File: src/rtl/milestone_pkg.sv
// rtl/milestone_pkg.sv - shared types and bus widths for the milestone sequencer
package milestone_pkg;

    localparam int SRAM_ADDR_W = 18;
    localparam int SRAM_DATA_W = 16;
    localparam int MULT_W      = 32;

    typedef enum logic [1:0] {
        S_IDLE   = 2'd0,
        S_RUN    = 2'd1,
        S_GAP    = 2'd2,
        S_FINISH = 2'd3
    } seq_state_t;

endpackage

File: src/rtl/seq_bus_mux.sv
// rtl/seq_bus_mux.sv - routes the owning stage's SRAM and multiplier slices to the shared buses
module seq_bus_mux
    import milestone_pkg::*;
#(
    parameter int N_STAGES = 3,
    parameter int N_MULT   = 3,
    parameter int ADDR_W   = SRAM_ADDR_W,
    parameter int DATA_W   = SRAM_DATA_W,
    parameter int OP_W     = milestone_pkg::MULT_W,
    parameter int SEL_W    = 2
) (
    input  logic                           owned_i,
    input  logic [SEL_W-1:0]               sel_i,
    input  logic [ADDR_W-1:0]              idle_addr_i,
    input  logic [N_STAGES*ADDR_W-1:0]     stg_addr_i,
    input  logic [N_STAGES*DATA_W-1:0]     stg_wdata_i,
    input  logic [N_STAGES-1:0]            stg_we_n_i,
    input  logic [N_STAGES*N_MULT*OP_W-1:0] stg_m1_i,
    input  logic [N_STAGES*N_MULT*OP_W-1:0] stg_m2_i,
    output logic [ADDR_W-1:0]              addr_o,
    output logic [DATA_W-1:0]              wdata_o,
    output logic                           we_n_o,
    output logic [N_MULT*OP_W-1:0]         m1_o,
    output logic [N_MULT*OP_W-1:0]         m2_o
);

    always_comb begin
        addr_o  = idle_addr_i;
        wdata_o = '0;
        we_n_o  = 1'b1;
        m1_o    = '0;
        m2_o    = '0;
        if (owned_i) begin
            addr_o  = stg_addr_i[int'(sel_i)*ADDR_W +: ADDR_W];
            wdata_o = stg_wdata_i[int'(sel_i)*DATA_W +: DATA_W];
            we_n_o  = stg_we_n_i[sel_i];
            for (int m = 0; m < N_MULT; m++) begin
                m1_o[m*OP_W +: OP_W] = stg_m1_i[(int'(sel_i)*N_MULT + m)*OP_W +: OP_W];
                m2_o[m*OP_W +: OP_W] = stg_m2_i[(int'(sel_i)*N_MULT + m)*OP_W +: OP_W];
            end
        end
    end

endmodule

File: src/rtl/milestone_seq_arbiter.sv
// rtl/milestone_seq_arbiter.sv - milestone sequencer, watchdog and shared bus owner; STAGE_CYCLE_COUNT_EN adds stage_cycles
module milestone_seq_arbiter
    import milestone_pkg::*;
#(
    parameter int N_STAGES       = 3,
    parameter int N_MULT         = 3,
    parameter int ADDR_W         = SRAM_ADDR_W,
    parameter int DATA_W         = SRAM_DATA_W,
    parameter int MULT_W         = milestone_pkg::MULT_W,
    parameter int TIMEOUT_CYCLES = 33554432,
    localparam int SW            = (N_STAGES > 1) ? $clog2(N_STAGES) : 1
) (
    input  logic                             CLOCK_50_I,
    input  logic                             resetn,
    input  logic                             go,
    input  logic [N_STAGES-1:0]              stage_mask,
    input  logic [ADDR_W-1:0]                idle_sram_address,
    output logic [N_STAGES-1:0]              stg_start,
    input  logic [N_STAGES-1:0]              stg_done,
    input  logic [N_STAGES*ADDR_W-1:0]       stg_sram_address,
    input  logic [N_STAGES*DATA_W-1:0]       stg_sram_write_data,
    input  logic [N_STAGES-1:0]              stg_sram_we_n,
    input  logic [N_STAGES*N_MULT*MULT_W-1:0] stg_mult_in1,
    input  logic [N_STAGES*N_MULT*MULT_W-1:0] stg_mult_in2,
    output logic [ADDR_W-1:0]                SRAM_address,
    output logic [DATA_W-1:0]                SRAM_write_data,
    output logic                             SRAM_we_n,
    output logic [N_MULT*MULT_W-1:0]         mult_in1,
    output logic [N_MULT*MULT_W-1:0]         mult_in2,
    output logic                             busy,
    output logic [SW-1:0]                    active_stage,
    output logic                             seq_done,
`ifdef STAGE_CYCLE_COUNT_EN
    output logic [N_STAGES*32-1:0]           stage_cycles,
`endif
    output logic                             err_timeout
);

    localparam int WD_W = (TIMEOUT_CYCLES > 0) ? $clog2(TIMEOUT_CYCLES + 1) : 1;
    localparam logic [WD_W-1:0] WD_LAST = WD_W'((TIMEOUT_CYCLES > 0) ? TIMEOUT_CYCLES - 1 : 0);

    seq_state_t           state_q, state_d;
    logic [N_STAGES-1:0]  mask_q, mask_d;
    logic [SW-1:0]        active_q, active_d;
    logic                 err_q, err_d;
    logic [WD_W-1:0]      wd_q, wd_d;

    logic                 found_first, found_next;
    logic [SW-1:0]        first_idx, next_idx;
    logic                 wd_expired;

    // Scan downwards so the last hit is the lowest qualifying index.
    always_comb begin
        found_first = 1'b0;
        first_idx   = '0;
        found_next  = 1'b0;
        next_idx    = '0;
        for (int i = N_STAGES - 1; i >= 0; i--) begin
            if (stage_mask[i]) begin
                found_first = 1'b1;
                first_idx   = SW'(i);
            end
            if (mask_q[i] && (i > int'(active_q))) begin
                found_next = 1'b1;
                next_idx   = SW'(i);
            end
        end
    end

    assign wd_expired = (TIMEOUT_CYCLES != 0) && (wd_q == WD_LAST);

    always_comb begin
        state_d  = state_q;
        mask_d   = mask_q;
        active_d = active_q;
        err_d    = err_q;
        wd_d     = wd_q;
        case (state_q)
            S_IDLE: begin
                if (go) begin
                    mask_d = stage_mask;
                    err_d  = 1'b0;
                    if (found_first) begin
                        state_d  = S_RUN;
                        active_d = first_idx;
                        wd_d     = '0;
                    end else begin
                        state_d = S_FINISH;
                    end
                end
            end
            S_RUN: begin
                if (wd_q != '1) wd_d = wd_q + 1'b1;
                if (stg_done[active_q]) begin
                    state_d = S_GAP;
                end else if (wd_expired) begin
                    err_d   = 1'b1;
                    state_d = S_FINISH;
                end
            end
            S_GAP: begin
                if (found_next) begin
                    state_d  = S_RUN;
                    active_d = next_idx;
                    wd_d     = '0;
                end else begin
                    state_d = S_FINISH;
                end
            end
            S_FINISH: state_d = S_IDLE;
            default:  state_d = S_IDLE;
        endcase
    end

    always_ff @(posedge CLOCK_50_I or negedge resetn) begin
        if (!resetn) begin
            state_q  <= S_IDLE;
            mask_q   <= '0;
            active_q <= '0;
            err_q    <= 1'b0;
            wd_q     <= '0;
        end else begin
            state_q  <= state_d;
            mask_q   <= mask_d;
            active_q <= active_d;
            err_q    <= err_d;
            wd_q     <= wd_d;
        end
    end

    always_comb begin
        stg_start = '0;
        if (state_q == S_RUN) stg_start[active_q] = 1'b1;
    end

    assign busy         = (state_q != S_IDLE);
    assign seq_done     = (state_q == S_FINISH);
    assign err_timeout  = err_q;
    assign active_stage = active_q;

    seq_bus_mux #(
        .N_STAGES (N_STAGES),
        .N_MULT   (N_MULT),
        .ADDR_W   (ADDR_W),
        .DATA_W   (DATA_W),
        .OP_W     (MULT_W),
        .SEL_W    (SW)
    ) u_bus_mux (
        .owned_i     (state_q == S_RUN),
        .sel_i       (active_q),
        .idle_addr_i (idle_sram_address),
        .stg_addr_i  (stg_sram_address),
        .stg_wdata_i (stg_sram_write_data),
        .stg_we_n_i  (stg_sram_we_n),
        .stg_m1_i    (stg_mult_in1),
        .stg_m2_i    (stg_mult_in2),
        .addr_o      (SRAM_address),
        .wdata_o     (SRAM_write_data),
        .we_n_o      (SRAM_we_n),
        .m1_o        (mult_in1),
        .m2_o        (mult_in2)
    );

`ifdef STAGE_CYCLE_COUNT_EN
    // Stages run at most once per sequence, so clearing every counter on go covers RUN entry too.
    logic [N_STAGES-1:0][31:0] cyc_q;

    always_ff @(posedge CLOCK_50_I or negedge resetn) begin
        if (!resetn) begin
            cyc_q <= '0;
        end else if (state_q == S_IDLE && go) begin
            cyc_q <= '0;
        end else if (state_q == S_RUN && cyc_q[active_q] != 32'hFFFF_FFFF) begin
            cyc_q[active_q] <= cyc_q[active_q] + 32'd1;
        end
    end

    assign stage_cycles = cyc_q;
`endif

endmodule

File: config.mk
export PLATFORM = asap7
export DESIGN_NAME = milestone_seq_arbiter
export DESIGN_NICKNAME = d
export VERILOG_FILES = /design/src/rtl/milestone_pkg.sv /design/src/rtl/seq_bus_mux.sv /design/src/rtl/milestone_seq_arbiter.sv
export SDC_FILE = /design/constraint.sdc
export NUM_CORES = 1
export LEC_CHECK = 0
export BUFFER_PORTS_ARGS = -buffer_cell BUFx2_ASAP7_75t_R
export CORE_AREA = 1 1 31.5 31.7
export CORNER = BC
export CTS_CLUSTER_DIAMETER = 20
export CTS_CLUSTER_SIZE = 25
export DETAILED_ROUTE_END_ITERATION = 6
export DIE_AREA = 0 0 32.5 32.7
export SLEW_MARGIN = 10
export SYNTH_ARGS = -nofsm -noshare
export SYNTH_HDL_FRONTEND = slang
export SYNTH_SLANG_ARGS = --single-unit
File: constraint.sdc
# times in ps, capacitances in fF
create_clock -name CLOCK_50_I -period 340 [get_ports CLOCK_50_I]
set_input_delay 17 -clock CLOCK_50_I [delete_from_list [all_inputs] [get_ports CLOCK_50_I]]
set_output_delay 17 -clock CLOCK_50_I [all_outputs]
set_load 1 [all_outputs]
==> impl_metrics.toml, run 1 <==
[setup_path]
cp_max_fo = 73
reg2reg_to = "wd_q[2]$_DFFE_PN0P_"
path_class = "reg -> out"
arrival_ps = 315
endpoint_kind = "primary output"
reg2reg_from = "wd_q[3]$_DFFE_PN0P_"
r2r_cells = 6
r2r_slack_ps = 52
startpoint_type = "flop"
cp.required_ps = 323

[run_status]
outcome = "complete, but fails checks"
violations = "hold timing"

[logic_synthesis]
synth_common_cells = "336 x AND2x2, 209 x AO21x1, 145 x AO22x1"
ys_top_cells_by_area = "AND2x2 25%, AO22x1 16%, AO21x1 16%"
synth_most_common_cell = "AND2x2"
ys_ff_latch = 33
synth_area_leader_cell = "AND2x2"
synthFlopType = "DFFASRHQNx1"
synthDistinctLibCells = 36
synthCells = 1103
synth_top_area_share = 0.252
syn_avg_cell_area_sq_um = 0.106
async_flop_share = 1.00
yosysWarnings = 1
synth.cell_area_sq_um = 117
yosysSeqAreaShare = 0.107

[cells_and_area]
drive_gt1_frac = 0.699
filler_cell_count = 4172
finalInstanceArea_sq_um = 190
nets = 2697
syn_to_final_growth_pct = 63.2
antenna_cells = 0

[placement]
dp_slack_ps = 58.3
port_buffers = 942
placed_area_sq_um = 189
hpwlAfterDp_mm = 7.08
gp_congestion = 0.650

[clocking]
cts_tree = "built"
cts_buffers = 5
cts_buffer_depth = 2
insertion_delay_ps = 36
clockRootBuffer = "BUFx8"
clkTransAtPathRegs_ps = 11
htree_levels = 2
cts_sinks = 33

[sta]
tightest_slew_ps = 218
finalSetupTns_ps = 0
rsz0062_at_grt = "no"
final_max_slew_viol_count = 0
min_period_ps = 332
fin_crit_sh = 0.977
setup_viol = 0
final.setup.worst_slack_ps = 7.86
hold_viol = 1
relSlewSlack = 0.319
holdWs_ps = -2.96
timing.fmax_mhz = 3010
fin_worst_skew_ps = 2.25

[routing]
m4_wirelength_mm = 1.52
wl_per_cell_microns = 3.62
avgViaCountPerCell = 7.00
m2Wirelength_mm = 2.54
dr_wl_m3_mm = 3.07
drt_pass1_iterations = 6
num_vias = 15900
finalWirelength_mm = 8.22
detail-route-antenna-nets = 0
top_layer_used = "M5"
drc = 0
drtIter0Drc = 376

[floorplan]
io_pins = 943
std_cell_rows = 113
die_h_microns = 32.7
die_x_microns = 32.5
die_area_sq_um = 1060
core_area_sq_um = 929
start_util = 0.125

[grt]
grt_pass1_wl_mm = 10.9
grt_max_degree = 109
grt_usage = 0.0873
overflow = 0
grt_pass1_vias = 15000

[pwr]
total_power_mw = 3.76
p_leak_nw = 114
ir_worst_vdd_mv = 6.62
power_per_cell_area_nw_per_um2 = 19700

[flow_run]
cap_violations = 0

[min_path]
hold_class = "in -> async"
[per-layer routing]
layer / up-vias / track usage
M1: 5843 / -
M2: 7718 / 0.163
M3: 1706 / 0.142
M4: 648 / 0.0705
M5: 0 / 0.0639
M6: 0 / 0
M7: - / 0
[critical path, stage by stage, from the launching register on]
cell and delay (ps):
DFFASRHQNx1 59, BUFx6f 26, BUFx6f 36, AND2x2 35, AO21x1 21, AO21x1 17, AND2x2 15, BUFx2 14
[sequential cells by signal, summed over array words and instances, names as in the netlist]
register,flops
active_stage,2
err_timeout,1
mask_q,2
state_q,2
wd_q,26
[cell families after synthesis]
kind of cell	share of synthesized area
compound gates	0.486
flops	0.107
simple gates	0.313
other cells	0.000375
xor+xnor	0.00275
buf+inv	0.0906
[cells in the final DEF (no fill, tap or decap), types with 2 or more instances in the layout]
cell           n
BUFx2        944
AND2x2       335
AO21x1       209
AO22x1       145
AO32x1        58
DFFASRHQNx1   33
TIEHIx1       33
BUFx3         24
OA21x2        22
INVx1         21
AO222x2       20
AO221x1       18
AND3x1        15
OR3x1         13
NOR2x1        12
OAI21x1       12
OA211x2       11
OR2x2         10
OR4x1          8
BUFx6f         8
BUFx8          6
NAND2x1        5
AOI21x1        4
INVx3          2
AND2x4         2
AOI221x1       2
OR5x1          2
XNOR2x2        2
AND4x1         2
AND5x1         2
AOI22x1        2
[how the worst max path moves through the flow]
stage / from / to / slack, ps / cells past startpoint
2_1_floorplan: wd_q[0]$_DFFE_PN0P_ / wd_q[12]$_DFFE_PN0P_ / 93 / 7
3_3_place_gp: wd_q[0]$_DFFE_PN0P_ / wd_q[2]$_DFFE_PN0P_ / 60 / 6
3_5_place_dp: wd_q[0]$_DFFE_PN0P_ / wd_q[2]$_DFFE_PN0P_ / 58 / 6
4_1_cts: active_stage[0]$_DFFE_PN0P_ / mult_in1[28] / 21 / 5
5_1_grt: active_stage[0]$_DFFE_PN0P_ / mult_in1[62] / 0.2 / 7
6_report: active_stage[0]$_DFFE_PN0P_ / mult_in1[37] / 8 / 7
[area by class of cell]
class                      instances  area [sq um]  share of cell area
inverter                          22         0.991             0.00521
clock buffer                       7          1.12             0.00590
clock inverter                     1        0.0729            0.000383
multi-input combinational        918          93.5               0.492
tap                              283          8.25              0.0434
timing repair buffer             976          72.3               0.380
sequential                        33          12.5              0.0657
tie                               33          1.44             0.00759
[metrics by stage]
| step | hold WS, ps | utilization | instances |
|---|---|---|---|
| final | -2.96 | 0.205 | 2273 |
| after global routing | 0.150 | 0.205 | 2273 |
| after CTS | 0.691 | 0.204 | 2272 |
| after detailed placement | 36.0 | 0.203 | 2263 |
| after global placement | 36.3 | 0.203 | 2263 |
| after floorplan | 0.0965 | - | 1135 |
[power by group]
| group | internal (mW) | total [mW] | leakage [nW] | switching, mW |
|---|---|---|---|---|
| sequential | 0.123 | 0.147 | 3.39 | 0.0242 |
| combinational | 1.80 | 3.47 | 110 | 1.67 |
| clock | 0.0848 | 0.138 | 1.01 | 0.0528 |
| total | 2.01 | 3.76 | 114 | 1.75 |
[what timing repair did]
action                                 in CTS  in global routing
gates resized for setup                     0                  0
setup buffers                               0                  0
endpoints found under the hold margin       1                  0
hold buffers                                1                  0
Power figures use the tool's default switching activity.
==> inputs of run 2 (changes only) <==
- CORE_AREA: 1 1 31.5 31.7 -> 1 1 31 31.2
- DIE_AREA: 0 0 32.5 32.7 -> 0 0 32 32.2
- SYNTH_HIERARCHICAL: default -> 1
- SYNTH_MINIMUM_KEEP_SIZE: default -> 0
==> impl_metrics.toml, run 2 <==
[cells_and_area]
syn_to_final_growth_pct = 60.0
drive_gt1_frac = 0.668
nets = 2744
final_common_cell = "BUFx2"
largest_register = "wd_q"
instances_no_fill = 2313
final_core_util = 0.213
final_cell_mix = "944 x BUFx2, 333 x AO21x1, 233 x AND2x2, 116 x AO32x1, 101 x OA211x2"
largest_reg_flops = 26
filler_cell_count = 4065
antenna_cells = 0
finalInstanceArea_sq_um = 191

[routing]
drc = 0
num_vias = 17400
drt_pass1_iterations = 4
detail-route-antenna-nets = 0
finalWirelength_mm = 8.69
drtIter0Drc = 480
avgViaCountPerCell = 7.51
wl_per_cell_microns = 3.76

[clocking]
cts_buffers = 5
htree_levels = 2
cts_buffer_depth = 2
clockRootBuffer = "BUFx8"
insertion_delay_ps = 36
clkTransAtPathRegs_ps = 11
cts_sinks = 33
cts_tree = "built"

[logic_synthesis]
async_flop_share = 1.00
synth_area_leader_cell = "AO21x1"
ys_top_cells_by_area = "AO21x1 24%, AND2x2 17%, AO32x1 11%"
synth.cell_area_sq_um = 119
synth_top_area_share = 0.244
synthCells = 1163
synthDistinctLibCells = 37
synth_common_cells = "333 x AO21x1, 233 x AND2x2, 117 x AO32x1"
yosysWarnings = 33
synth_most_common_cell = "AO21x1"
yosysSeqAreaShare = 0.105
synthFlopType = "DFFASRHQNx1"
syn_avg_cell_area_sq_um = 0.103
ys_ff_latch = 33

[floorplan]
start_util = 0.133
std_cell_rows = 111
die_h_microns = 32.2
core_area_sq_um = 898
io_pins = 943
die_x_microns = 32
die_area_sq_um = 1030

[run_status]
outcome = "finished clean"

[setup_path]
arrival_ps = 319
cpPeakStageDelay_ps = 61
reg2reg_from = "active_stage[1]$_DFFE_PN0P_"
endpoint_kind = "primary output"
crit_path_cell_trace = "INVx5 > CKINVDCx8 > BUFx6f > AO21x1 > OA211x2 > BUFx2"
cp_max_fo = 59
startpoint = "active_stage[1]$_DFFE_PN0P_"
path_class = "reg -> out"
startpoint_type = "flop"
cp.required_ps = 323
crit_slowest_cell = "DFFASRHQNx1"

[sta]
tightest_slew_ps = 230
finalSetupTns_ps = 0
rsz0062_at_grt = "no"
relSlewSlack = 0.280
fin_worst_skew_ps = 1.58
final_max_slew_viol_count = 0
setup_viol = 0
fin_crit_sh = 0.989
timing.fmax_mhz = 2980
hold_viol = 0
min_period_ps = 336

[grt]
grt_usage = 0.0950
grt_pass1_vias = 15600
grt_max_degree = 76
gr-usage-m3 = 0.141
overflow = 0
grt_pass1_wl_mm = 11.4
grt-busiest-layer = "M2"
grtUsagem2 = 0.192
m4_usage = 0.0856

[pwr]
p_leak_nw = 115
power_per_cell_area_nw_per_um2 = 22200
ir_worst_vdd_mv = 4.40
total_power_mw = 4.25

[placement]
dp_cells = 2303
hpwlAfterDp_mm = 7.41
port_buffers = 942
placed_area_sq_um = 190
gp_congestion = 0.665

[min_path]
hold_class = "in -> async"

[flow_run]
cap_violations = 0
-- run 2: worst paths after layout --
| kind | to | slack [ps] | cells after the start |
|---|---|---|---|
| setup / recovery | mult_in2[60] | 4 | 6 |
| hold / removal | active_stage[1]$_DFFE_PN0P_ | 1 | 1 |
| setup reg to reg | wd_q[6]$_DFFE_PN0P_ | 85 | 6 |
| hold reg to reg | wd_q[9]$_DFFE_PN0P_ | 41 | 1 |
| max in group asynchronous | wd_q[16]$_DFFE_PN0P_ | 318 | 1 |
| min in group CLOCK_50_I | mask_q[2]$_DFFE_PN0P_ | 10 | 3 |
-- run 2: what timing repair did --
| action | 4_1_cts | 5_1_grt |
|---|---|---|
| gates resized for setup | 0 | 5 |
| setup buffers | 0 | 2 |
| hold endpoints to repair | 2 | 0 |
| setup endpoints to repair | 0 | 181 |
| hold buffers | 2 | 0 |
-- run 2: metrics by stage --
stage,setup slack (ps),hold slack [ps]
6_report,3.91,1.33
5_1_grt,1.17,3.37
4_1_cts,2.87,0.641
3_5_place_dp,43.5,34.3
3_3_place_gp,49.7,34.0
2_1_floorplan,61.5,0.0965
-- run 2: where the power goes --
part | leakage (nW) | switching [mW] | internal [mW]
registers | 3.41 | 0.0294 | 0.127
logic | 111 | 1.96 | 1.99
clock network | 0.989 | 0.0523 | 0.0862
total | 115 | 2.04 | 2.21
-- run 2: kinds of logic (layout without fill, tap and decap cells) --
family,after synthesis,count (layout),share of synthesized area
AO/OA/AOI/OAI,606,606,0.518
other,1,33,0.000366
buffers and inverters,178,1018,0.115
XOR/XNOR,1,1,0.00134
flip-flops,33,33,0.105
AND/OR/NAND/NOR,344,344,0.260
-- run 2: final cells by class --
| type | instances | area, sq um | share of cell area |
|---|---|---|---|
| clock buffers | 6 | 1.11 | 0.00579 |
| inverters | 25 | 1.55 | 0.00808 |
| multi-input cells | 951 | 93.3 | 0.488 |
| flip-flops and latches | 33 | 12.5 | 0.0654 |
| well taps | 278 | 8.11 | 0.0424 |
| tie cells | 33 | 1.44 | 0.00755 |
| repair buffers | 987 | 73.3 | 0.383 |
-- run 2: critical path, delay by kind of cell (launching register included) --
| kind | cells | cell delay, ps |
|---|---|---|
| AO/OA/AOI/OAI | 2 | 69 |
| flip-flops | 1 | 61 |
| buffers and inverters | 4 | 98 |
-- run 2: metal layers --
metal	share of wire	wire length [microns]	vias up
M1	-	-	6140
M2	0.33	2840	8696
M3	0.35	3050	1963
M4	0.21	1840	560
M5	0.11	954	4
M6	0.00012	1	2
M7	0.0012	10	-
==> inputs of run 3 (changes only) <==
- BUFFER_PORTS_ARGS: -buffer_cell BUFx2_ASAP7_75t_R -> -buffer_cell BUFx3_ASAP7_75t_R
- GPL_TIMING_DRIVEN: default -> 0
==> impl_metrics.toml, run 3 (synthesized netlist as in run 2, its figures left out) <==
[sta]
finalSetupTns_ps = 0
fin_crit_sh = 0.951
setup_viol = 0
final_max_slew_viol_count = 0
timing.fmax_mhz = 3090
tightest_slew_ps = 85.8
rsz0062_at_grt = "no"
relSlewSlack = 0.732
min_period_ps = 323
fin_worst_skew_ps = 1.98
hold_viol = 0

[placement]
placed_area_sq_um = 211
dp_cells = 2415
port_buffers = 942
gp_congestion = 0.668
hpwlAfterDp_mm = 8.70

[routing]
wl_per_cell_microns = 4.12
m2Wirelength_mm = 3.48
drc = 0
detail-route-antenna-nets = 0
avgViaCountPerCell = 7.43
finalWirelength_mm = 10.0
m4_wirelength_mm = 1.94
drt_pass1_iterations = 4
drtIter0Drc = 339
dr_wl_m3_mm = 3.61
num_vias = 18100

[grt]
overflow = 0
grt_pass1_vias = 16600
grt_max_degree = 34
grt_pass1_wl_mm = 13.0
grt_usage = 0.110

[flow_run]
cap_violations = 0

[floorplan]
die_x_microns = 32
std_cell_rows = 111
die_h_microns = 32.2
io_pins = 943
die_area_sq_um = 1030
start_util = 0.133
core_area_sq_um = 898

[setup_path]
r2r_cells = 7
reg2reg_to = "wd_q[18]$_DFFE_PN0P_"
cp_max_fo = 13
cp.required_ps = 323
r2r_slack_ps = 102
endpoint_kind = "primary output"
path_class = "reg -> out"
startpoint_type = "flop"
arrival_ps = 306
reg2reg_from = "wd_q[0]$_DFFE_PN0P_"

[cells_and_area]
largest_reg_flops = 26
drive_gt1_frac = 0.686
nets = 2860
final_common_cell = "BUFx3"
final_cell_mix = "967 x BUFx3, 333 x AO21x1, 233 x AND2x2, 117 x AO32x1, 109 x BUFx2"
filler_cell_count = 4239
finalInstanceArea_sq_um = 214
instances_no_fill = 2431
multiInputGateArea_sq_um = 93.4
antenna_cells = 0
final_core_util = 0.239
ff_latch_area_sq_um = 12.5
largest_register = "wd_q"
syn_to_final_growth_pct = 79.4

[pwr]
total_power_mw = 4.97
power_per_cell_area_nw_per_um2 = 23200
p_leak_nw = 144
ir_worst_vdd_mv = 4.72

[clocking]
clockRootBuffer = "BUFx8"
cts_buffer_depth = 2
clkTransAtPathRegs_ps = 12
insertion_delay_ps = 37
cts_buffers = 5
cts_sinks = 33
htree_levels = 2
cts_tree = "built"

[run_status]
outcome = "finished clean"

[min_path]
hold_class = "in -> async"
[run 3: critical path: stages, from the launching register on]
cell and delay, ps:
DFFASRHQNx1 42, BUFx6f 18, INVx3 13, NAND2x2 15, INVx2 11, BUFx6f 18, BUFx6f 20, BUFx4f 22
BUFx3 25, BUFx3 26, AO32x1 28, BUFx3 16
[run 3: layout make-up]
class	count	share of cell area
buffer	153	0.0620
tap	278	0.0378
tie	33	0.00673
multi-input combinational	952	0.436
timing repair buffer	949	0.387
clock buffer	8	0.00660
inverter	25	0.00564
sequential	33	0.0584
[run 3: worst max-delay path by stage]
stage	endpoint	slack, ps	from	cells past startpoint
after floorplan	mult_in1[94]	61	state_q[0]$_DFFE_PN0P_	10
after detailed placement	SRAM_address[3]	-39	state_q[0]$_DFFE_PN0P_	11
after global placement	SRAM_address[3]	-39	state_q[0]$_DFFE_PN0P_	11
after global routing	mult_in2[2]	2	state_q[0]$_DFFE_PN0P_	11
final	SRAM_write_data[14]	17	state_q[0]$_DFFE_PN0P_	11
after CTS	SRAM_address[11]	2	state_q[0]$_DFFE_PN0P_	10
[run 3: per-stage QoR]
| step | setup WS (ps) | hold slack [ps] |
|---|---|---|
| final | 16.7 | 3.80 |
| after global routing | 2.11 | 4.42 |
| after CTS | 2.26 | 3.89 |
| after detailed placement | -38.8 | 31.4 |
| after global placement | -39.4 | 30.0 |
| after floorplan | 61.5 | 0.0965 |
[run 3: metal layers]
metal / vias to the layer above / share of wire / GRT usage
M5: 16 / 0.093 / 0.0572
M2: 9137 / 0.35 / 0.230
M1: 6375 / - / -
M3: 1963 / 0.36 / 0.171
M7: - / 0.0036 / 0.00318
M4: 546 / 0.19 / 0.0919
M6: 16 / 0.0020 / 0.00209
[run 3: what timing repair did]
item,4_1_cts,5_1_grt
endpoints found under the hold margin,35,0
pin swaps,1,2
hold buffers,3,0
gates cloned,0,2
setup buffers,1,2
setup endpoints to repair,227,39
resized for setup,21,6
[run 3: power breakdown]
group          switching, mW  leakage (nW)  internal [mW]
Clock                 0.0569          1.26          0.110
Combinational           2.22           139           2.44
Sequential            0.0231          3.41          0.127
Total                   2.30           144           2.67
